==> src/rtl/mmio_timer_bank.sv <==
// Bank of NCH independent prescaled timer channels behind a small CPU register window.
// Each channel has CTRL, PRESCALE, COUNT, COMPARE, STATUS and ID registers at 4-byte spacing.
module mmio_timer_bank #(
    parameter int          NCH      = 4,
    parameter logic [31:0] ID_VALUE = 32'h544D_0000
) (
    input  logic           clock,
    input  logic           reset,
    input  logic           sel,
    input  logic           we,
    input  logic [7:0]     addr,
    input  logic [31:0]    wdata,
    output logic [31:0]    rdata,
    output logic [NCH-1:0] tick,
    output logic           irq
);
    localparam logic [31:0] ID_WORD = {ID_VALUE[31:8], 8'(NCH)};

    logic [3:0]  ctrl     [NCH];
    logic [31:0] prescale [NCH];
    logic [31:0] count    [NCH];
    logic [31:0] compare  [NCH];
    logic [31:0] pc       [NCH];
    logic [1:0]  status   [NCH];

    logic [2:0]     reg_idx;
    logic [NCH-1:0] wr_ch;
    logic [NCH-1:0] cnt_wr;
    logic [NCH-1:0] hit;
    logic [NCH-1:0] ovf;
    logic           irq_next;
    logic [31:0]    rd_val;

    assign reg_idx = addr[4:2];

    // A COUNT write in a tick cycle suppresses both the increment and any flag it would raise.
    always_comb begin
        tick     = '0;
        wr_ch    = '0;
        cnt_wr   = '0;
        hit      = '0;
        ovf      = '0;
        irq_next = 1'b0;
        for (int c = 0; c < NCH; c++) begin
            wr_ch[c]  = sel && we && (addr[7:5] == 3'(c));
            cnt_wr[c] = wr_ch[c] && (reg_idx == 3'd2);
            tick[c]   = ctrl[c][0] && (pc[c] == prescale[c]);
            hit[c]    = tick[c] && !cnt_wr[c] && (count[c] == compare[c]);
            ovf[c]    = tick[c] && !cnt_wr[c] && (&count[c])
                        && !(ctrl[c][1] && (count[c] == compare[c]));
            irq_next  = irq_next || (status[c][0] && ctrl[c][2])
                                 || (status[c][1] && ctrl[c][3]);
        end
    end

    always_comb begin
        rd_val = '0;
        for (int c = 0; c < NCH; c++) begin
            if (addr[7:5] == 3'(c)) begin
                case (reg_idx)
                    3'd0:    rd_val = {28'd0, ctrl[c]};
                    3'd1:    rd_val = prescale[c];
                    3'd2:    rd_val = count[c];
                    3'd3:    rd_val = compare[c];
                    3'd4:    rd_val = {30'd0, status[c]};
                    3'd5:    rd_val = ID_WORD;
                    default: rd_val = '0;
                endcase
            end
        end
    end

    always_ff @(posedge clock) begin
        if (reset) begin
            rdata <= '0;
            irq   <= 1'b0;
            for (int c = 0; c < NCH; c++) begin
                ctrl[c]     <= '0;
                prescale[c] <= '0;
                count[c]    <= '0;
                compare[c]  <= '1;
                pc[c]       <= '0;
                status[c]   <= '0;
            end
        end else begin
            if (sel)
                rdata <= rd_val;
            irq <= irq_next;
            for (int c = 0; c < NCH; c++) begin
                if (wr_ch[c] && (reg_idx == 3'd0))
                    ctrl[c] <= wdata[3:0];
                if (wr_ch[c] && (reg_idx == 3'd1))
                    prescale[c] <= wdata;
                if (wr_ch[c] && (reg_idx == 3'd3))
                    compare[c] <= wdata;

                if (wr_ch[c] && (reg_idx <= 3'd1))
                    pc[c] <= '0;
                else if (ctrl[c][0])
                    pc[c] <= tick[c] ? '0 : pc[c] + 32'd1;

                if (cnt_wr[c])
                    count[c] <= wdata;
                else if (tick[c])
                    count[c] <= (ctrl[c][1] && (count[c] == compare[c])) ? '0 : count[c] + 32'd1;

                // New flag events are ORed in after the clear so a coincident W1C cannot drop them.
                status[c] <= (status[c] & ~((wr_ch[c] && (reg_idx == 3'd4)) ? wdata[1:0] : 2'b00))
                             | {ovf[c], hit[c]};
            end
        end
    end
endmodule

==> config.mk <==
export PLATFORM = ihp-sg13g2
export DESIGN_NAME = mmio_timer_bank
export DESIGN_NICKNAME = d
export VERILOG_FILES = /design/src/rtl/mmio_timer_bank.sv
export SDC_FILE = /design/constraint.sdc
export NUM_CORES = 1
export LEC_CHECK = 0
export BUFFER_PORTS_ARGS = -buffer_cell sg13g2_buf_4
export CAP_MARGIN = 15
export CORE_ASPECT_RATIO = 0.8
export CORE_MARGIN = 22
export CORE_UTILIZATION = 63
export DETAILED_ROUTE_END_ITERATION = 10
export GPL_ROUTABILITY_DRIVEN = 0
export PLACE_DENSITY = 0.82
export REMOVE_ABC_BUFFERS = 1
export SLEW_MARGIN = 20
export SYNTH_ARGS = -nofsm -noshare
export SYNTH_HDL_FRONTEND = slang
export SYNTH_SLANG_ARGS = --single-unit
==> constraint.sdc <==
create_clock -name clock -period 2.4 [get_ports clock]
set_clock_uncertainty 0.1 [all_clocks]
set_input_delay 0.12 -clock clock [delete_from_list [all_inputs] [get_ports clock]]
set_output_delay 0.12 -clock clock [all_outputs]
set_load 0.1 [all_outputs]
# Word-level counts from Yosys, hierarchy flattened
# Memories as Yosys holds them, arrays and structs flattened.
# Index checks and enable logic that the tools add are counted.
[totals]
reg_bits = 33
latchBits = 0
ram_bits = 536
mem_bits_ro = 0
in_bits = 44
elab_cells = 306
memories = 6
[classes]
addsub = 8
mul = 0
div_mod_pow = 0
n_lt_le_gt_ge = 1
eq_ne = 16
n_shift = 0
n_mux = 147
bitwise_logic = 44
n_reduce_logical = 82
[mem_list]
columns = ["name", "depth", "word_bits", "read_ports", "rd_ports_with_merged_regs", "wr", "line", "rtl"]
rows = [
  ["compare", 4, 32, 4, 0, 4, "22", "logic [31:0] compare [NCH];"],
  ["count", 4, 32, 4, 0, 4, "21", "logic [31:0] count [NCH];"],
  ["pc", 4, 32, 4, 0, 4, "23", "logic [31:0] pc [NCH];"],
  ["prescale", 4, 32, 4, 0, 4, "20", "logic [31:0] prescale [NCH];"],
  ["ctrl", 4, 4, 4, 0, 4, "19", "logic [3:0] ctrl [NCH];"],
  ["status", 4, 2, 4, 0, 4, "24", "logic [1:0] status [NCH];"],
]
[ops]
columns = ["operator", "count"]
rows = [
  ["$mux 32", 36],
  ["$pmux 32 s6", 4],
  ["$add 32x1->32 const B", 8],
  ["$eq 32x32->1", 8],
  ["$reduce_and 32->1", 4],
  ["$mux 1", 95],
  ["$logic_and 1x1->1", 61],
  ["$or 1x1->1", 32],
  ["$mux 2", 8],
  ["$mux 4", 4],
  ["$eq 3x2->1 const B", 4],
  ["$and 2x2->2", 4],
  ["$logic_not 1->1", 8],
  ["$not 2->2", 4],
  ["$or 2x2->2", 4],
  ["$logic_or 1x1->1", 7],
  ["$eq 3x1->1 const B", 2],
  ["$eq 3x3->1 const B", 2],
  ["$logic_not 3->1", 2],
  ["$le 3x1->1 const B", 1],
]

# Logic depth before layout (Yosys ltp)
# Gate-level depths: netlist of the first run.
[depth]
word_depth = 9
ltp_mapped = 14
mapped_depth_nobuf = 8

# Least setup slack after synthesis of the first run
# OpenSTA, ideal clock, no wires.
[synth_path]
path_type = "register to output"
start = "memory pc[0][10]"
end = "output port tick[0]"
arrival_time_ns = 1.999
t_required_ns = 2.180
setup_slack_ns = 0.181
stages_incl_launch_ff = 7
path_cell_list = "dfrbpq_1 > buf_2 > xnor2_1 > nand4_1 > nor3_1 > nand3_1 > nor4_1"
[synth_lines]
columns = ["item", "line", "rtl"]
rows = [
  ["start, declared", "23", ""],
  ["end, declared", "14", "output logic [NCH-1:0] tick,"],
]

==> results of run 1 <==
## power by group
group	internal (mW)	switching, mW
clock network	5.93	3.09
logic	0.423	1.04
registers	12.7	0.105
total	19.0	4.23
## sequential cells by signal (all words and copies together), names as in the netlist
name / flops
compare: 128
count: 128
pc: 128
prescale: 128
rdata: 32
ctrl: 16
status: 8
irq: 1
## cell type report
class,count,area share (%)
Clock inverter,1,0.00718
Multi-Input combinational cell,3231,43.3
Timing Repair Buffer,625,7.46
Sequential cell,569,36.8
Tie cell,569,5.45
Inverter,158,1.14
Clock buffer,98,5.87
## metal layers
metal | vias to the layer above | GRT usage (%) | part of all wire, % | routed length, um
Metal3 | 2537 | 28.7 | 46 | 86300
Metal1 | 17000 | - | - | -
Metal4 | 267 | 2.72 | 12 | 22300
Metal5 | - | 1.19 | 2.8 | 5300
Metal2 | 16600 | 37.8 | 40 | 75700
## synth_stat cells
| cell type | n |
|---|---|
| xor2_1 | 51 |
| tiehi | 1 |
| nand2_1 | 570 |
| mux4_1 | 17 |
| and2_1 | 75 |
| a221oi_1 | 39 |
| nor4_2 | 6 |
| nor2_1 | 169 |
| nand3b_1 | 21 |
| nor3_1 | 241 |
| a22oi_1 | 193 |
| and4_1 | 31 |
| nand2b_1 | 93 |
| nand3_1 | 152 |
| a21o_1 | 92 |
| mux2_1 | 112 |
| nor3_2 | 8 |
| and3_1 | 26 |
| inv_4 | 1 |
| or2_1 | 29 |
| a21oi_1 | 279 |
| dfrbpq_1 | 569 |
| inv_1 | 157 |
| nor2b_1 | 50 |
| o21ai_1 | 506 |
| nor4_1 | 60 |
| buf_4 | 53 |
| buf_2 | 251 |
| nand4_1 | 167 |
| buf_1 | 366 |
| buf_8 | 19 |
| xnor2_1 | 202 |
| nor2_2 | 4 |
| or4_1 | 13 |
| or3_1 | 25 |
## worst max-delay path, delay by kind of cell, from the launching register on
| family | cells | cell delay (ns) |
|---|---|---|
| AO/OA/AOI/OAI | 3 | 0.31 |
| XOR/XNOR | 1 | 0.15 |
| buffers and inverters | 2 | 0.43 |
| flip-flops | 1 | 0.27 |
| AND/OR/NAND/NOR | 3 | 0.91 |
## cells by family after synthesis
| group | share of synthesized area, % |
|---|---|
| muxes | 3.96 |
| other | 0.0107 |
| buffers and inverters | 10.4 |
| AOI/OAI and AO/OA | 16.2 |
| DFF | 41.2 |
| and+or+nand+nor | 22.9 |
| xor gates and xnor gates | 5.42 |
## path summary, 6_finish.rpt
check             slack (ns)  cells past startpoint              to          from
hold reg to reg         0.20                      2        rdata[1]      rdata[1]
hold / removal          0.09                      3  compare[3][20]     wdata[20]
setup / recovery        0.12                      9    count[1][24]  count[1][17]
setup reg to reg        0.12                      9    count[1][24]  count[1][17]
## per-stage QoR
step / instance area (sq um) / cells / util (%) / worst slack (ns) / setup TNS [ns]
6_report: 75800 / 5251 / 71.1 / 0.119 / 0
5_1_grt: 75800 / 5251 / 71.1 / 0.00871 / 0
4_1_cts: 75700 / 5246 / 71.0 / 0.0697 / 0
3_5_place_dp: 70800 / 5115 / 66.4 / 0.107 / 0
3_3_place_gp: 70700 / 5111 / 66.4 / 0.169 / 0
2_1_floorplan: 65700 / 4527 / - / -1.23 / -108.44
## what timing repair did
action | CTS | global route
hold endpoints to repair | 119 | 0
resized for setup | 0 | 1
setup buffers | 0 | 5
hold buffers | 32 | 0
setup endpoints to repair | 0 | 13
==> results.sh, run 1 <==
export IMPL_outcome="finished with violations"
export IMPL_failed_checks="fanout limit"
export IMPL_yosysUniqueCellTypes=35
export IMPL_grt_max_degree=17
export IMPL_syn_instance_count=4648
export IMPL_antenna_found_initial=0
export IMPL_final_common_cell="nand2_1"
export IMPL_critPathArrivalTime_ns=2.40
export IMPL_wl_per_cell_um=36.1
export IMPL_vias=36500
export IMPL_power_mw=23.3
export IMPL_synth_top_area_share_pct=41.2
export IMPL_finalHoldViolCount=0
export IMPL_ys_ff_latch=569
export IMPL_drtIter0Drc=3772
export IMPL_whs_ns=0.0924
export IMPL_clk_latency_ns=0.35
export IMPL_fillers=4985
export IMPL_ir_worst_vdd_uv=9940
export IMPL_synth_top_area_cell="dfrbpq_1"
export IMPL_critical_path_endpoint_type="flip-flop"
export IMPL_clock_sinks=569
export IMPL_drtPass1Iterations=5
export IMPL_diodes=0
export IMPL_crit_chain="xor2_1, nor4_1, nand4_1, nor4_2, buf_1, buf_1, o21ai_1, a22oi_1, o21ai_1"
export IMPL_die_y_um=337
export IMPL_grt_overflow_total=0
export IMPL_cts_made_buffers=89
export IMPL_grt_use_total_pct=17.3
export IMPL_via_per_inst=6.95
export IMPL_die_width_um=411
export IMPL_powerDensity_nw_per_um2=307
export IMPL_fin_crit_ns=2.28
export IMPL_drive_gt1_share_pct=4.88
export IMPL_critPathMaxStageDelay_ns=0.31
export IMPL_wl_mm=190
export IMPL_die_area_sq_um=138000
export IMPL_dp_hpwl_mm=150
export IMPL_ys_warn_count=1
export IMPL_fmax_mhz=438
export IMPL_critPathLaunchType="flip-flop"
export IMPL_rsz0062_at_grt="false"
export IMPL_numPortBuffers=78
export IMPL_slew_headroom_pct=71.2
export IMPL_crit_path_max_fanout=7
export IMPL_grt_pass1_wl_mm=271
export IMPL_grt_pass1_vias=34300
export IMPL_syn_to_final_growth_pct=11.9
export IMPL_multiInputGateArea_sq_um=32800
export IMPL_drc=0
export IMPL_cts_tree="done"
export IMPL_worst_ep_required_time_ns=2.51
export IMPL_p_leak_nw=2360
export IMPL_n_tap_cell=0
export IMPL_synth_seq_area_share_pct=41.2
export IMPL_htreeDepth=4
export IMPL_drv_fanout=1
export IMPL_clockBufferDepth=3
export IMPL_nNetsFinal=5287
export IMPL_avgSynthCellArea_sq_um=14.6
export IMPL_synthesis_area_sq_um=67700
export IMPL_critical_path_class="flip-flop to flip-flop"
export IMPL_ant_nets=0
export IMPL_slew_viol_final=0
export IMPL_rows=77
export IMPL_final_cell_mix="nand2_1, dfrbpq_1, tiehi, o21ai_1, buf_1"
export IMPL_initial_core_util_pct=63.5
export IMPL_cap_violations=0
export IMPL_hp_class="input pin to flip-flop"
export IMPL_seq_area_sq_um=27900
export IMPL_setup_viol=0
export IMPL_worstMarginPinSlew_ns=0.722
export IMPL_io_pins=81
export IMPL_synthTopCellsByArea="dfrbpq_1, o21ai_1, nand2_1, xnor2_1, buf_1"
export IMPL_crit_slowest_cell="nand4_1"
export IMPL_period_share_pct=95.0
export IMPL_root_buffer="buf_16"
export IMPL_path_clk_slew_ns=0.03
export IMPL_core_area_sq_um=107000
(Power assumes the default switching activity.)
==> run 2: changes to the inputs <==
--- a/config.mk
+++ b/config.mk
@@ -9,10 +9,11 @@
 export CAP_MARGIN = 15
 export CORE_ASPECT_RATIO = 0.8
 export CORE_MARGIN = 22
-export CORE_UTILIZATION = 63
+export CORE_UTILIZATION = 64
+export CTS_BUF_LIST = sg13g2_buf_8
 export DETAILED_ROUTE_END_ITERATION = 10
 export GPL_ROUTABILITY_DRIVEN = 0
-export PLACE_DENSITY = 0.82
+export PLACE_DENSITY = 0.84
 export REMOVE_ABC_BUFFERS = 1
 export SLEW_MARGIN = 20
 export SYNTH_ARGS = -nofsm -noshare
==> run 2 against run 1 <==
  * The flow still finishes with violations (fanout limit)
  * First-iteration DRC count grew 1.6%
  * Power shrank 15%
  * Setup slack gained 0.037 ns
  * Combinational power is essentially flat
  * Sequential share of layout area grew 1.1 points
  * Wire length shrank 0.98%
  * Fmax grew 1.7%
  * Via count shrank 0.46%
  * Global-route usage grew 0.076 points
  * Sequential power is essentially flat
  * Non-clock buffer count shrank 11
  * Critical endpoint is now count[1][13]
  * Largest cell class unchanged
==> results.sh, run 2 (synthesis gave the netlist of run 1 again) <==
export IMPL_outcome="finished with violations"
export IMPL_failed_checks="fanout limit"
export IMPL_cpMostUsedCell="nand3_1"
export IMPL_drv_fanout=1
export IMPL_vias=36300
export IMPL_wl_metal3_mm=86.9
export IMPL_crit_chain="xor2_1, nor4_1, nand4_1, nor4_2, buf_1, nor2_1, nand3_1, nand3_1"
export IMPL_crit_reg2reg_launch="count[1][19]"
export IMPL_crit_family="simple AND/OR/NAND/NOR gates"
export IMPL_power_mw=19.8
export IMPL_slew_headroom_pct=70.2
export IMPL_cap_violations=0
export IMPL_initial_core_util_pct=64.9
export IMPL_worst_ep_required_time_ns=2.57
export IMPL_critPathArrivalTime_ns=2.41
export IMPL_clock_sinks=569
export IMPL_n_tap_cell=0
export IMPL_r2r_end="count[1][13]"
export IMPL_hp_start="we"
export IMPL_wl_per_cell_um=35.8
export IMPL_via_per_inst=6.93
export IMPL_core_area_sq_um=104000
export IMPL_grt_pass1_wl_mm=268
export IMPL_die_y_um=335
export IMPL_dp_hpwl_mm=151
export IMPL_syn_to_final_growth_pct=8.59
export IMPL_root_buffer="buf_8"
export IMPL_powerDensity_nw_per_um2=269
export IMPL_cp_startpoint="count[1][19]"
export IMPL_fin_crit_ns=2.24
export IMPL_r2r_slack_ns=0.16
export IMPL_cts_made_buffers=89
export IMPL_reg2reg_depth=8
export IMPL_crit_slowest_cell="nor4_2"
export IMPL_critPathMaxStageDelay_ns=0.42
export IMPL_ant_nets=0
export IMPL_drive_gt1_share_pct=4.52
export IMPL_critPathLaunchType="flip-flop"
export IMPL_worstHoldEndpoint="count[0][0]"
export IMPL_io_pins=81
export IMPL_die_width_um=408
export IMPL_period_share_pct=93.5
export IMPL_wl_mm=188
export IMPL_slew_viol_final=0
export IMPL_die_area_sq_um=137000
export IMPL_rows=76
export IMPL_setup_viol=0
export IMPL_final_cell_mix="nand2_1, dfrbpq_1, tiehi, o21ai_1, buf_1"
export IMPL_critical_path_class="flip-flop to flip-flop"
export IMPL_drt_metal2_wl_mm=74.1
export IMPL_drtPass1Iterations=5
export IMPL_postLayoutCoreUtil_pct=70.4
export IMPL_final_common_cell="nand2_1"
export IMPL_ir_worst_vdd_uv=8920
export IMPL_worstMarginPinSlew_ns=0.747
export IMPL_hold_depth=5
export IMPL_htreeDepth=4
export IMPL_clockBufferDepth=3
export IMPL_crit_path_max_fanout=8
export IMPL_critical_path_endpoint_type="flip-flop"
export IMPL_grt_use_total_pct=17.4
export IMPL_grt_overflow_total=0
export IMPL_fmax_mhz=446
export IMPL_setup_tns_ns=0
export IMPL_grt_pass1_vias=33900
export IMPL_drtIter0Drc=3833
export IMPL_cts_tree="done"
export IMPL_seq_area_sq_um=27900
export IMPL_path_clk_slew_ns=0.04
export IMPL_fillers=4923
export IMPL_path_buf_inv=1
export IMPL_wl_metal4_mm=20.7
export IMPL_clk_latency_ns=0.40
export IMPL_rsz0062_at_grt="false"
export IMPL_antenna_found_initial=0
export IMPL_diodes=0
export IMPL_crit_cells=8
export IMPL_hp_class="input pin to flip-flop"
export IMPL_nNetsFinal=5276
export IMPL_p_leak_nw=2300
export IMPL_finalHoldViolCount=0
export IMPL_postCtsSetupBuffers=0
export IMPL_grt_max_degree=17
export IMPL_numPortBuffers=78
export IMPL_multiInputGateArea_sq_um=32800
export IMPL_drc=0
## run 2: changes by cell type in the layout (fill, tap and decap cells not counted), sizes merged
cell         before  now
buf             691  676
dlygate4sd3      32   35
inv             159  160
## run 2: what timing repair did
action,in CTS,in global routing
hold endpoints to repair,136,2
gates resized for setup,0,2
hold buffers,34,1
setup endpoints to repair,0,1
## run 2: cell type report
| class | count | share of cell area, % |
|---|---|---|
| clock buffers | 97 | 3.11 |
| multi-input cells | 3231 | 44.6 |
| inverters | 158 | 1.18 |
| clock inverters | 2 | 0.0321 |
| tie cells | 569 | 5.62 |
| repair buffers | 614 | 7.51 |
| flip-flops and latches | 569 | 37.9 |
## run 2: power by group
part / total, mW / switching (mW) / internal, mW
Clock: 5.55 / 2.57 / 2.98
Combinational: 1.46 / 1.04 / 0.427
Sequential: 12.8 / 0.106 / 12.6
Total: 19.8 / 3.71 / 16.1
## run 2: worst reg2reg max path, stage delays in order (launching register included)
cell and delay, ns:
dfrbpq_1 0.27, xor2_1 0.21, nor4_1 0.25, nand4_1 0.24, nor4_2 0.42, buf_1 0.27, nor2_1 0.21, nand3_1 0.08
nand3_1 0.07
## run 2: through the flow
step	instance area, sq um	setup WS [ns]	std cells	hold slack, ns
2_1_floorplan	65700	-1.23	4527	0.0727
3_3_place_gp	70600	0.289	5106	0.195
3_5_place_dp	70600	0.237	5106	0.197
4_1_cts	73500	0.102	5239	0.0347
5_1_grt	73500	0.0819	5240	0.0542
6_report	73500	0.156	5240	0.100
## run 2: per-layer routing
metal	vias up	share of wire (%)	track usage, %
Metal1	17000	-	-
Metal2	16400	39	36.6
Metal5	-	3.2	1.66
Metal3	2551	46	29.5
Metal4	280	11	2.46
## run 2: worst max path at each step
stage,slack (ns),to
after global routing,0.08,count[0][16]
final,0.16,count[1][13]
after detailed placement,0.24,count[2][28]
after CTS,0.10,tick[2]
after global placement,0.29,count[1][20]
after floorplan,-1.23,count[1][0]
==> run 3: changes to the inputs <==
--- a/config.mk
+++ b/config.mk
@@ -5,6 +5,7 @@
 export SDC_FILE = /design/constraint.sdc
 export NUM_CORES = 1
 export LEC_CHECK = 0
+export ABC_AREA = 1
 export BUFFER_PORTS_ARGS = -buffer_cell sg13g2_buf_4
 export CAP_MARGIN = 15
 export CORE_ASPECT_RATIO = 0.8
==> run 3 against run 2 <==
  * The run ends with fanout limit, setup timing unresolved
  * Power down 1.8%
  * Utilization rose by 6.1 points
  * Design area up 2.1%
  * Flip-flop and latch count unchanged
  * Sequential power barely moved
  * Non-clock buffer count increased by 406
  * Clock power rose by 0.7%
  * Setup slack worse by 0.69 ns
  * Worst hold slack gained 0.019 ns
  * Die area decreased by 5.9%
  * Critical path type unchanged
  * Critical endpoint is now count[3][31]
  * Largest power group unchanged
  * Highest routed layer unchanged
==> results.sh, run 3 <==
export IMPL_outcome="finished with violations"
export IMPL_failed_checks="fanout limit, setup timing"
export IMPL_antenna_found_initial=0
export IMPL_wl_mm=195
export IMPL_reg2reg_depth=31
export IMPL_rows=74
export IMPL_synth_common_cells="nand2_1, inv_1, dfrbpq_1"
export IMPL_post_dp_cell_area_sq_um=69000
export IMPL_period_share_pct=122
export IMPL_crit_slowest_cell="dfrbpq_2"
export IMPL_path_clk_slew_ns=0.03
export IMPL_worstMarginPinSlew_ns=0.626
export IMPL_p_int_mw=15.9
export IMPL_hold_depth=5
export IMPL_vias=39400
export IMPL_slew_headroom_pct=75.0
export IMPL_rsz0062_at_grt="true"
export IMPL_fin_crit_ns=2.94
export IMPL_grt_pass1_wl_mm=285
export IMPL_yosysUniqueCellTypes=36
export IMPL_synthesis_area_sq_um=63200
export IMPL_setup_viol=78
export IMPL_yosysMostFrequentCell="nand2_1"
export IMPL_htreeDepth=4
export IMPL_setup_tns_ns=-16.32
export IMPL_n_tap_cell=0
export IMPL_core_area_sq_um=98100
export IMPL_ant_nets=0
export IMPL_die_area_sq_um=129000
export IMPL_layout_cells_non_filler=5932
export IMPL_drtIter0Drc=3961
export IMPL_nNetsFinal=5968
export IMPL_p_leak_nw=1900
export IMPL_synth_top_area_cell="dfrbpq_1"
export IMPL_grt_overflow_total=0
export IMPL_drv_fanout=1
export IMPL_crit_reg2reg_launch="count[3][1]"
export IMPL_clock_sinks=569
export IMPL_io_pins=81
export IMPL_synth_mux_area_share_pct=0
export IMPL_ys_ff_latch=569
export IMPL_syn_instance_count=4671
export IMPL_synthFlopType="dfrbpq_1"
export IMPL_dp_hpwl_mm=146
export IMPL_diodes=0
export IMPL_wl_per_cell_um=32.9
export IMPL_p_clk_share_pct=28.8
export IMPL_synth_xor_area_share_pct=3.45
export IMPL_ir_worst_vdd_uv=26400
export IMPL_fin_ws_ns=-0.537
export IMPL_initial_core_util_pct=64.4
export IMPL_drive_gt1_share_pct=8.72
export IMPL_p_sw_mw=3.55
export IMPL_synth_seq_area_share_pct=44.1
export IMPL_critical_path_endpoint_type="flip-flop"
export IMPL_via_per_inst=6.64
export IMPL_power_frac_seq_pct=65.1
export IMPL_grt_pass1_vias=37400
export IMPL_root_buffer="buf_8"
export IMPL_power_mw=19.4
export IMPL_critical_path_class="flip-flop to flip-flop"
export IMPL_clk_latency_ns=0.38
export IMPL_drtPass1Iterations=5
export IMPL_r2r_slack_ns=-0.54
export IMPL_dpl_worst_slack_ns=-0.379
export IMPL_dpl_cell_count=5488
export IMPL_r2r_end="count[3][31]"
export IMPL_fmax_mhz=340
export IMPL_drc=0
export IMPL_synth_compound_area_share_pct=15.2
export IMPL_cts_made_buffers=89
export IMPL_final_common_cell="buf_1"
export IMPL_ys_warn_count=1
export IMPL_worst_ep_required_time_ns=2.55
export IMPL_switching_share_pct=18.3
export IMPL_powerDensity_nw_per_um2=259
export IMPL_grt_max_degree=17
export IMPL_whs_ns=0.119
export IMPL_cap_violations=0
export IMPL_postLayoutCoreUtil_pct=76.5
export IMPL_slew_viol_final=0
export IMPL_cts_tree="done"
export IMPL_crit_path_max_fanout=3
export IMPL_synth_top_area_share_pct=44.1
export IMPL_grt_use_total_pct=19.4
export IMPL_die_y_um=325
export IMPL_clockBufferDepth=3
export IMPL_synthSimpleGateAreaFrac_pct=26.0
export IMPL_finalHoldViolCount=0
export IMPL_synthTopCellsByArea="dfrbpq_1, nand2_1, o21ai_1, inv_1, nand3_1"
export IMPL_numPortBuffers=78
export IMPL_final_cell_mix="buf_1, nand2_1, tiehi, dfrbpq_1, inv_1"
export IMPL_hp_class="input pin to flip-flop"
export IMPL_post_route_cell_area_sq_um=75100
export IMPL_p_comb_share_pct=6.1
export IMPL_die_width_um=395
export IMPL_cpMostUsedCell="nand2_2"
export IMPL_critPathLaunchType="flip-flop"
export IMPL_worstHoldEndpoint="rdata[6]"
export IMPL_syn_to_final_growth_pct=18.8
export IMPL_hp_start="addr[7]"
export IMPL_critPathMaxStageDelay_ns=0.20
export IMPL_avgSynthCellArea_sq_um=13.5
export IMPL_critPathArrivalTime_ns=3.09
export IMPL_synth_comb_area_leader="simple AND/OR/NAND/NOR gates"
-- run 3: kinds of logic after synthesis --
logic type | Yosys count
flops | 569
buf+inv | 1003
other cells | 1
compound gates | 965
xor+xnor | 150
simple gates | 1983
-- run 3: final cells by class --
class	count	area (sq um)
repair buffers	1020	8670
multi-input cells	3098	28900
flip-flops and latches	569	27900
fillers	4259	23100
inverters	577	3200
clock inverters	2	23.6
tie cells	569	4130
clock buffers	97	2290
-- run 3: critical path: cells and delay by family, from the launching register on --
kind,cells,cell delay (ns)
simple gates,27,2.13
buf+inv,3,0.34
flops,1,0.20
compound gates,1,0.05
-- run 3: power groups by stage --
| stage | logic, mW | clock network [mW] | registers [mW] |
|---|---|---|---|
| final | 1.19 | 5.59 | 12.6 |
| after global routing | 1.25 | 5.84 | 12.6 |
| after CTS | 1.11 | 5.46 | 12.6 |
| after detailed placement | 1.07 | 0 | 12.8 |
| after global placement | 1.06 | 0 | 12.8 |
| after floorplan | 0.443 | 0 | 12.8 |
-- run 3: timing repair --
action / 4_1_cts / 5_1_grt
setup buffers: 455 / 142
resized for setup: 69 / 177
hold buffers: 33 / 0
setup endpoints to repair: 55 / 161
gates cloned: 0 / 0
hold endpoints to repair: 123 / 0
pin swaps: 42 / 122
-- run 3: how the worst max path moves through the flow --
stage | startpoint | end | slack [ns] | cells past startpoint
after floorplan | pc[0][13] | count[0][29] | -1.78 | 14
after global placement | count[3][0] | count[3][31] | -0.31 | 29
after detailed placement | count[3][0] | status[3][1] | -0.38 | 28
after CTS | count[0][0] | count[0][13] | -0.23 | 31
after global routing | count[0][2] | count[0][28] | -0.71 | 24
final | count[3][1] | count[3][31] | -0.54 | 31
-- run 3: per-layer routing --
layer	share of wire, %	routed length, um	global-route usage, %
Metal2	39	77200	42.1
Metal3	42	82900	30.4
Metal4	14	28100	4.57
Metal5	3.7	7270	1.79
